### config.mk
export PLATFORM = asap7
export DESIGN_NAME = sliding_window_accumulator
export DESIGN_NICKNAME = d
export VERILOG_FILES = /design/src/rtl/sliding_window_accumulator_pkg.sv /design/src/rtl/window_fill_ctrl.sv /design/src/rtl/sliding_window_accumulator.sv
export SDC_FILE = /design/constraint.sdc
export NUM_CORES = 1
export LEC_CHECK = 0
export BUFFER_PORTS_ARGS = -buffer_cell BUFx2_ASAP7_75t_R
export CAP_MARGIN = 20
export CORE_MARGIN = 1
export CORE_UTILIZATION = 63
export CORNER = BC
export DETAILED_ROUTE_END_ITERATION = 8
export HOLD_SLACK_MARGIN = 12.0
export PLACE_DENSITY_LB_ADDON = 0.2
export SYNTH_ARGS = -nofsm -noshare
export SYNTH_HDL_FRONTEND = slang
export SYNTH_SLANG_ARGS = --single-unit
### constraint.sdc
# times in ps, capacitances in fF
create_clock -name clk -period 1060 [get_ports clk]
set_input_delay 212 -clock clk [delete_from_list [all_inputs] [get_ports clk]]
set_output_delay 212 -clock clk [all_outputs]
set_load 0.5 [all_outputs]
### src/rtl/sliding_window_accumulator_pkg.sv
// Shared window-state encoding and the accumulator width rule
// for the sliding window accumulator.
package sliding_window_accumulator_pkg;

  typedef enum logic {
    FILL = 1'b0,
    RUN  = 1'b1
  } win_state_e;

  function automatic int sum_width(
    input int positions,
    input int width
  );
    return width + $clog2(positions);
  endfunction

endpackage

### src/rtl/window_fill_ctrl.sv
// Fill counter and FILL/RUN control for the sliding window;
// flags the edge that completes the first full window.
module window_fill_ctrl
  import sliding_window_accumulator_pkg::*;
#(
  parameter int POSITIONS = 8
) (
  input  logic clk,
  input  logic rst_n,
  input  logic i_clear,
  output logic o_run,
  output logic o_fill_done,
  output logic o_valid
);

  localparam int CW = $clog2(POSITIONS + 1);
  localparam logic [CW-1:0] LAST = CW'(POSITIONS - 1);
  localparam logic [CW-1:0] FULL = CW'(POSITIONS);

  win_state_e r_state;
  win_state_e w_state_nxt;
  logic [CW-1:0] r_cnt;
  logic [CW-1:0] w_cnt_nxt;
  logic r_valid;

  always_ff @(posedge clk) begin
    if (!rst_n) begin
      r_state <= FILL;
      r_cnt   <= '0;
      r_valid <= 1'b0;
    end else begin
      r_state <= w_state_nxt;
      r_cnt   <= w_cnt_nxt;
      r_valid <= (w_state_nxt == RUN);
    end
  end

  // The clear-edge sample is window sample 1.
  always_comb begin
    w_state_nxt = r_state;
    w_cnt_nxt   = r_cnt;
    o_fill_done = 1'b0;
    if (i_clear) begin
      w_state_nxt = FILL;
      w_cnt_nxt   = CW'(1);
    end else begin
      unique case (r_state)
        FILL: begin
          w_cnt_nxt = r_cnt + 1'b1;
          if (r_cnt == LAST) begin
            w_state_nxt = RUN;
            o_fill_done = 1'b1;
          end
        end
        RUN: w_cnt_nxt = FULL;
        default: w_state_nxt = FILL;
      endcase
    end
  end

  assign o_run   = (r_state == RUN);
  assign o_valid = r_valid;

endmodule

### src/rtl/sliding_window_accumulator.sv
// Running sum, average and peak over the last POSITIONS samples,
// fed by an external delay line that supplies the oldest sample.
module sliding_window_accumulator
  import sliding_window_accumulator_pkg::*;
#(
  parameter int POSITIONS = 8,
  parameter int WIDTH     = 8,
  localparam int SW = sum_width(POSITIONS, WIDTH)
) (
  input  logic             clk,
  input  logic             rst_n,
  input  logic             clear,
  input  logic [WIDTH-1:0] si,
  input  logic [WIDTH-1:0] so,
  output logic [SW-1:0]    sum,
  output logic [WIDTH-1:0] avg,
  output logic             window_valid,
  output logic [SW-1:0]    peak
);

  logic          w_run;
  logic          w_fill_done;
  logic [SW-1:0] w_si;
  logic [SW-1:0] w_so;
  logic [SW-1:0] w_sum_nxt;
  logic [SW-1:0] w_peak_nxt;
  logic [SW-1:0] r_sum;
  logic [SW-1:0] r_peak;

  window_fill_ctrl #(
    .POSITIONS(POSITIONS)
  ) u_ctrl (
    .clk        (clk),
    .rst_n      (rst_n),
    .i_clear    (clear),
    .o_run      (w_run),
    .o_fill_done(w_fill_done),
    .o_valid    (window_valid)
  );

  assign w_si = {{(SW-WIDTH){1'b0}}, si};
  assign w_so = {{(SW-WIDTH){1'b0}}, so};

  // so is stale until the window is full.
  always_comb begin
    w_sum_nxt  = r_sum + w_si;
    w_peak_nxt = r_peak;
    if (clear) begin
      w_sum_nxt  = w_si;
      w_peak_nxt = '0;
    end else if (w_run) begin
      w_sum_nxt = r_sum + w_si - w_so;
      if (w_sum_nxt > r_peak)
        w_peak_nxt = w_sum_nxt;
    end else if (w_fill_done) begin
      w_peak_nxt = w_sum_nxt;
    end
  end

  always_ff @(posedge clk) begin
    if (!rst_n) begin
      r_sum  <= '0;
      r_peak <= '0;
    end else begin
      r_sum  <= w_sum_nxt;
      r_peak <= w_peak_nxt;
    end
  end

  assign sum  = r_sum;
  assign peak = r_peak;
  assign avg  = r_sum[SW-1 -: WIDTH];

endmodule
==> run_summary.xml, run 1 <==
<?xml version="1.0" encoding="UTF-8"?>
<metrics>
  <group name="timing">
    <metric name="unrepaired_setup_endpoints_after_global_routing" unit="">no</metric>
    <metric name="worst-slew-pin-transition" unit="ps">125.9</metric>
    <metric name="maxClockFrequency" unit="GHz">1.531</metric>
    <metric name="setup-tns-final" unit="ps">0</metric>
    <metric name="layout_min_cycle_time" unit="ps">653.1</metric>
    <metric name="final_slew_violations" unit="">0</metric>
    <metric name="finalSetupViolations" unit="">0</metric>
    <metric name="slew_headroom" unit="">0.6065</metric>
    <metric name="final_period_utilization" unit="">0.6161</metric>
    <metric name="final_hold_viol_count" unit="">0</metric>
    <metric name="worst_clock_skew" unit="ps">4.222</metric>
  </group>
  <group name="hold_path">
    <metric name="worst_hold_path.endpoint" unit="">u_ctrl.r_cnt[2]</metric>
    <metric name="whs_path_depth" unit="">2</metric>
    <metric name="class_of_the_tightest_hold_or_removal_check" unit="">flip-flop to flip-flop</metric>
    <metric name="timing.hold.worst.start" unit="">u_ctrl.r_cnt[2]</metric>
  </group>
  <group name="power_and_ir_drop">
    <metric name="swShare" unit="">0.4134</metric>
    <metric name="power.total" unit="uW">164.2</metric>
    <metric name="clockPowerShare" unit="">0.116</metric>
    <metric name="static-leakage-power" unit="nW">30.04</metric>
    <metric name="max-vdd-ir-drop" unit="mV">1.241</metric>
    <metric name="combPwrFrac" unit="">0.623</metric>
    <metric name="pwr_density_cell" unit="nW/um2">3639</metric>
    <metric name="power_frac_seq" unit="">0.261</metric>
    <metric name="switchingPower" unit="uW">67.87</metric>
    <metric name="internal_power" unit="uW">96.27</metric>
  </group>
  <group name="clocking">
    <metric name="cts-root-buf" unit="">BUFx2</metric>
    <metric name="cts_tree" unit="">done</metric>
    <metric name="numClockSinks" unit="">27</metric>
    <metric name="clock_tree.htree_level_count" unit="">1</metric>
    <metric name="cts_max_path_buffers" unit="">2</metric>
    <metric name="count_of_hold_fix_buffers_inserted_at_cts" unit="">0</metric>
    <metric name="cts_setup_buffers" unit="">0</metric>
    <metric name="clkLatencyLatePin" unit="ps">40</metric>
    <metric name="post_cts_resized" unit="">0</metric>
    <metric name="clk_transition_reported_paths" unit="ps">42</metric>
    <metric name="numCtsBuffers" unit="">3</metric>
  </group>
  <group name="setup_path">
    <metric name="worstPathRequired" unit="ps">1093</metric>
    <metric name="critPathArrivalTime" unit="ps">686</metric>
    <metric name="critical_path_peak_fanout" unit="">13</metric>
    <metric name="worst_r2r_path_depth" unit="">16</metric>
    <metric name="path_class" unit="">primary input to flip-flop</metric>
    <metric name="r2r_slack" unit="ps">528</metric>
    <metric name="startpoint_type" unit="">primary input</metric>
    <metric name="crit-reg2reg-capture" unit="">peak[7]</metric>
    <metric name="worst_setup_path_end_kind" unit="">flip-flop</metric>
    <metric name="crit-reg2reg-launch" unit="">sum[0]</metric>
  </group>
  <group name="floorplan">
    <metric name="initial_utilization" unit="">0.6549</metric>
    <metric name="fp.coreArea" unit="um2">62.58</metric>
    <metric name="die-area" unit="um2">101.3</metric>
    <metric name="row_count" unit="">29</metric>
    <metric name="die_h" unit="um">10.07</metric>
    <metric name="die_width" unit="um">10.07</metric>
    <metric name="pin_count" unit="">50</metric>
  </group>
  <group name="drt">
    <metric name="avgRoutedWirePerCell" unit="um">1.856</metric>
    <metric name="wl_m4" unit="um">73</metric>
    <metric name="dr_wl_m3" unit="um">399</metric>
    <metric name="vias_post_dr" unit="">3098</metric>
    <metric name="drtIter0Drc" unit="">34</metric>
    <metric name="via_per_inst" unit="">7.307</metric>
    <metric name="m2Wirelength" unit="um">286</metric>
    <metric name="drtPass1Iterations" unit="">4</metric>
    <metric name="detail_route.wirelength" unit="um">787</metric>
    <metric name="route.detailed.drc" unit="">0</metric>
    <metric name="antenna_viol_nets_final" unit="">0</metric>
  </group>
  <group name="placed_design">
    <metric name="io_buffer_count" unit="">49</metric>
    <metric name="gpl.final_weighted_congestion" unit="">0.5602</metric>
    <metric name="place.detailed.hpwl" unit="um">648.8</metric>
  </group>
  <group name="synthesis">
    <metric name="syn_nets" unit="">354</metric>
    <metric name="synthesized_flop_and_latch_total" unit="">27</metric>
    <metric name="yosysSeqAreaShare" unit="">0.1921</metric>
    <metric name="async_flop_share" unit="">0</metric>
    <metric name="yosys.cell_count.top_type" unit="">INVx1</metric>
    <metric name="yosys.area.top_type_share" unit="">0.1921</metric>
    <metric name="yosys_most_used_dff" unit="">DFFHQNx1</metric>
    <metric name="postSynthCellCount" unit="">332</metric>
    <metric name="synthesis.area" unit="um2">40.98</metric>
    <metric name="netlist_top_cells_count" unit="">INVx1, XNOR2x2, DFFHQNx1, OA211x2, NAND2x1</metric>
    <metric name="yosys_warnings" unit="">1</metric>
    <metric name="avgSynthCellArea" unit="um2">0.1234</metric>
    <metric name="post-synth-top-area-cell" unit="">DFFHQNx1</metric>
    <metric name="netlist_top_cells_area" unit="">DFFHQNx1, XNOR2x2, OA211x2</metric>
    <metric name="yosys.cell_types.count" unit="">41</metric>
  </group>
  <group name="global_routing">
    <metric name="number_of_global_route_vias_before_repair" unit="">2959</metric>
    <metric name="grt_start_max_net_pins" unit="">19</metric>
    <metric name="grt_pass1_wl" unit="um">1302</metric>
    <metric name="grt_use_total" unit="">0.09778</metric>
    <metric name="globalRouteOverflowTotal" unit="">0</metric>
  </group>
  <group name="cells_and_area">
    <metric name="fin_util" unit="">0.7209</metric>
    <metric name="num_antenna_cells" unit="">0</metric>
    <metric name="number_of_filler_instances_in_the_final_layout" unit="">356</metric>
    <metric name="final_layout_size_suffix_gt1_frac" unit="">0.4836</metric>
    <metric name="area_growth" unit="%">10.07</metric>
    <metric name="final_nets" unit="">389</metric>
  </group>
  <group name="flow_run">
    <metric name="cap_violations" unit="">0</metric>
  </group>
  <group name="run_status">
    <metric name="status" unit="">complete, no violations</metric>
  </group>
</metrics>
==> cells in the final DEF, fill, tap and decap left out, types with 14 or more instances in the layout <==
cell type | synthesis | layout
INVx1 | 34 | 34
NAND2x1 | 21 | 21
DFFHQNx1 | 27 | 27
BUFx2 | 17 | 52
XNOR2x2 | 28 | 28
AND2x2 | 17 | 17
OAI21x1 | 14 | 14
AO21x1 | 18 | 18
OA211x2 | 27 | 27
==> area by class of cell <==
| type | count | area [um2] | area share |
|---|---|---|---|
| inverter | 39 | 1.808 | 0.04008 |
| sequential | 27 | 7.873 | 0.1745 |
| multi-input combinational | 247 | 29.83 | 0.6613 |
| clock buffer | 3 | 0.2187 | 0.004848 |
| tap | 58 | 1.691 | 0.03749 |
| timing repair buffer | 49 | 3.572 | 0.07919 |
| clock inverter | 1 | 0.1166 | 0.002586 |
==> routing by layer <==
layer,vias up,part of all wire,track usage
M1,1224,-,-
M2,1672,0.36,0.2137
M3,169,0.51,0.2108
M4,33,0.093,0.02311
M5,0,0.036,0.02198
M6,0,0,0
M7,-,0,0
==> power by group through the flow <==
stage          combinational (mW)  clock [mW]  sequential [mW]
2_1_floorplan              0.0908           0           0.0440
4_1_cts                     0.102      0.0190           0.0428
6_report                    0.102      0.0191           0.0429
3_5_place_dp                0.102           0           0.0443
3_3_place_gp                0.101           0           0.0442
5_1_grt                     0.106      0.0201           0.0431
==> registers in the layout, indices dropped and copies added (netlist names) <==
name / count
u_ctrl.o_valid: 1
sum: 11
peak: 11
u_ctrl.r_cnt: 4
==> through the flow <==
step / hold slack, ps / worst slack [ps] / cells / area [um2]
after floorplan: 44.62 / 434.4 / 332 / 40.98
after global placement: 45.31 / 370.5 / 420 / 44.78
after detailed placement: 46.23 / 363.1 / 420 / 44.78
after CTS: 48.14 / 410.9 / 424 / 45.11
after global routing: 49.08 / 395.5 / 424 / 45.11
final: 47.99 / 406.9 / 424 / 45.11
==> how the worst max path moves through the flow <==
stage                     start       to  cells past startpoint
final                     si[0]  peak[7]                     16
after global routing      si[0]  peak[7]                     16
after CTS                 si[0]  peak[7]                     16
after detailed placement  si[0]  peak[7]                     16
after global placement    si[0]  peak[7]                     16
after floorplan           si[0]  peak[1]                     16
==> worst max-delay path, cell delays in order <==
cell and delay [ps]:
BUFx2 15, AND2x2 18, FAx1 62, FAx1 30, INVx1 19, FAx1 68
OA222x2 42, AOI21x1 8, MAJx2 23, MAJx2 20, MAJx2 20, OAI21x1 6
AO31x2 17, AOI221x1 57, NOR2x2 35, OA211x2 27
==> kinds of logic (layout without fill, tap and decap cells) <==
group	after synthesis	in the layout	share of synthesized area
compound gates	110	110	0.3358
xor+xnor	40	40	0.1569
fa+ha+maj	8	8	0.03095
buf+inv	58	92	0.08004
flops	27	27	0.1921
simple gates	89	89	0.2042
Note: power is estimated with default switching activity, not from simulation.
==> run 2, diff against run 1 <==
--- a/config.mk
+++ b/config.mk
@@ -8,7 +8,7 @@
 export BUFFER_PORTS_ARGS = -buffer_cell BUFx2_ASAP7_75t_R
 export CAP_MARGIN = 20
 export CORE_MARGIN = 1
-export CORE_UTILIZATION = 63
+export CORE_UTILIZATION = 53
 export CORNER = BC
 export DETAILED_ROUTE_END_ITERATION = 8
 export HOLD_SLACK_MARGIN = 12.0
==> constraint.sdc (replaced) <==
# times in ps, capacitances in fF
create_clock -name clk -period 570 [get_ports clk]
set_input_delay 114 -clock clk [delete_from_list [all_inputs] [get_ports clk]]
set_output_delay 114 -clock clk [all_outputs]
set_load 0.5 [all_outputs]
==> run 2 against run 1 <==
Compared with the run above: power grew 87%; clock skew up 1.1 ps; wire length rose by 3.4%; highest routed layer unchanged; core utilization fell by 12 points; critical path depth is 1 higher; sequential share of layout area is 0.13 points lower; largest power group unchanged; worst hold slack better by 0.81 ps.
==> run_summary.xml, run 2 (same netlist as run 1, synthesis figures left out) <==
<?xml version="1.0" encoding="UTF-8"?>
<metrics>
  <group name="clocking">
    <metric name="cts_max_path_buffers" unit="">2</metric>
    <metric name="cts-root-buf" unit="">BUFx2</metric>
    <metric name="numCtsBuffers" unit="">3</metric>
    <metric name="numClockSinks" unit="">27</metric>
    <metric name="cts_tree" unit="">done</metric>
    <metric name="post_cts_resized" unit="">0</metric>
    <metric name="cts_setup_buffers" unit="">0</metric>
    <metric name="clk_transition_reported_paths" unit="ps">43</metric>
    <metric name="clock_tree.htree_level_count" unit="">1</metric>
    <metric name="clkLatencyLatePin" unit="ps">42</metric>
    <metric name="count_of_hold_fix_buffers_inserted_at_cts" unit="">0</metric>
  </group>
  <group name="floorplan">
    <metric name="die-area" unit="um2">116.5</metric>
    <metric name="die_h" unit="um">10.79</metric>
    <metric name="initial_utilization" unit="">0.5422</metric>
    <metric name="die_width" unit="um">10.79</metric>
    <metric name="pin_count" unit="">50</metric>
    <metric name="row_count" unit="">32</metric>
    <metric name="fp.coreArea" unit="um2">75.58</metric>
  </group>
  <group name="placed_design">
    <metric name="place.detailed.hpwl" unit="um">671.6</metric>
    <metric name="io_buffer_count" unit="">49</metric>
    <metric name="placed_area" unit="um2">45.13</metric>
    <metric name="gpl.final_weighted_congestion" unit="">0.5385</metric>
  </group>
  <group name="cells_and_area">
    <metric name="most_frequent_cells_in_the_layout" unit="">BUFx2, INVx1, XNOR2x2</metric>
    <metric name="fin_util" unit="">0.6015</metric>
    <metric name="area_growth" unit="%">10.92</metric>
    <metric name="layout.cells.most_common" unit="">BUFx2</metric>
    <metric name="num_antenna_cells" unit="">0</metric>
    <metric name="number_of_filler_instances_in_the_final_layout" unit="">448</metric>
    <metric name="final_nets" unit="">391</metric>
    <metric name="final_layout_size_suffix_gt1_frac" unit="">0.4864</metric>
    <metric name="final_area" unit="um2">45.46</metric>
  </group>
  <group name="timing">
    <metric name="worst_clock_skew" unit="ps">5.331</metric>
    <metric name="layout_min_cycle_time" unit="ps">513.5</metric>
    <metric name="finalSetupViolations" unit="">0</metric>
    <metric name="worst-slew-pin-transition" unit="ps">118.1</metric>
    <metric name="slew_headroom" unit="">0.6308</metric>
    <metric name="final_period_utilization" unit="">0.9009</metric>
    <metric name="maxClockFrequency" unit="GHz">1.947</metric>
    <metric name="final_slew_violations" unit="">0</metric>
    <metric name="setup-tns-final" unit="ps">0</metric>
    <metric name="unrepaired_setup_endpoints_after_global_routing" unit="">no</metric>
    <metric name="final_hold_viol_count" unit="">0</metric>
  </group>
  <group name="drt">
    <metric name="antenna_viol_nets_final" unit="">0</metric>
    <metric name="drtPass1Iterations" unit="">3</metric>
    <metric name="highest_metal_layer_used_by_the_detailed_router" unit="">M5</metric>
    <metric name="vias_post_dr" unit="">3049</metric>
    <metric name="m2Wirelength" unit="um">299</metric>
    <metric name="via_per_inst" unit="">7.058</metric>
    <metric name="avgRoutedWirePerCell" unit="um">1.884</metric>
    <metric name="detail_route.wirelength" unit="um">814</metric>
    <metric name="route.detailed.drc" unit="">0</metric>
    <metric name="dr_wl_m3" unit="um">423</metric>
    <metric name="drtIter0Drc" unit="">82</metric>
    <metric name="wl_m4" unit="um">62</metric>
  </group>
  <group name="global_routing">
    <metric name="globalRouteOverflowTotal" unit="">0</metric>
    <metric name="grt_use_total" unit="">0.08800</metric>
    <metric name="grt_pass1_wl" unit="um">1312</metric>
    <metric name="grt_start_max_net_pins" unit="">19</metric>
    <metric name="number_of_global_route_vias_before_repair" unit="">2934</metric>
  </group>
  <group name="setup_path">
    <metric name="critPathArrivalTime" unit="ps">554</metric>
    <metric name="critical_path_peak_fanout" unit="">13</metric>
    <metric name="worst_setup_path_end_kind" unit="">flip-flop</metric>
    <metric name="worstPathRequired" unit="ps">610</metric>
    <metric name="path_class" unit="">primary input to flip-flop</metric>
    <metric name="startpoint_type" unit="">primary input</metric>
  </group>
  <group name="run_status">
    <metric name="status" unit="">complete, no violations</metric>
  </group>
  <group name="power_and_ir_drop">
    <metric name="static-leakage-power" unit="nW">30.21</metric>
    <metric name="max-vdd-ir-drop" unit="mV">1.604</metric>
    <metric name="pwr_density_cell" unit="nW/um2">6741</metric>
  </group>
  <group name="flow_run">
    <metric name="cap_violations" unit="">0</metric>
  </group>
  <group name="hold_path">
    <metric name="class_of_the_tightest_hold_or_removal_check" unit="">flip-flop to flip-flop</metric>
  </group>
</metrics>
run 2: layer usage:
layer,up-vias,global-route usage
M1,1227,-
M2,1664,0.1922
M3,124,0.1884
M4,34,0.02317
M5,0,0.02037
M6,0,0
M7,-,0
run 2: report_power, final:
part / total [mW] / internal [mW] / switching (mW)
logic: 0.191 / 0.0964 / 0.0947
clock network: 0.0356 / 0.00922 / 0.0264
registers: 0.0797 / 0.0749 / 0.00484
run 2: path summary, 6_finish.rpt:
| check | start | endpoint | slack (ps) | depth (start not counted) |
|---|---|---|---|---|
| min | u_ctrl.r_cnt[2] | u_ctrl.r_cnt[2] | 49 | 2 |
| min reg2reg | u_ctrl.r_cnt[2] | u_ctrl.r_cnt[2] | 49 | 2 |
| max | si[0] | peak[3] | 56 | 17 |
| max reg2reg | sum[0] | peak[7] | 80 | 17 |
run 2: cell type report:
class	instances	area, um2	share of cell area
Sequential cell	27	7.873	0.1732
Inverter	39	1.808	0.03977
Timing Repair Buffer	51	3.747	0.08242
Clock inverter	1	0.1166	0.002566
Multi-Input combinational cell	247	29.83	0.6562
Tap cell	64	1.866	0.04105
Clock buffer	3	0.2187	0.004811
run 2: metrics by stage:
step	hold WS [ps]	std cells	total power [mW]	setup WS, ps
3_5_place_dp	46.21	428	0.2731	6.417
5_1_grt	49.45	432	0.3170	41.67
4_1_cts	48.49	432	0.3075	57.19
6_report	48.79	432	0.3064	56.50
2_1_floorplan	44.62	332	0.2507	42.41
3_3_place_gp	45.49	428	0.2717	13.54
run 2: critical path, cell delays in order:
cell	delay, ps
BUFx2	14
AND2x2	18
FAx1	62
FAx1	31
INVx1	19
FAx1	26
INVx1	11
AOI211x1	13
OA31x2	25
AO211x2	26
AO211x2	26
AND3x4	22
OR3x2	14
AND4x1	26
AO21x1	42
NOR2x2	30
OA211x2	30
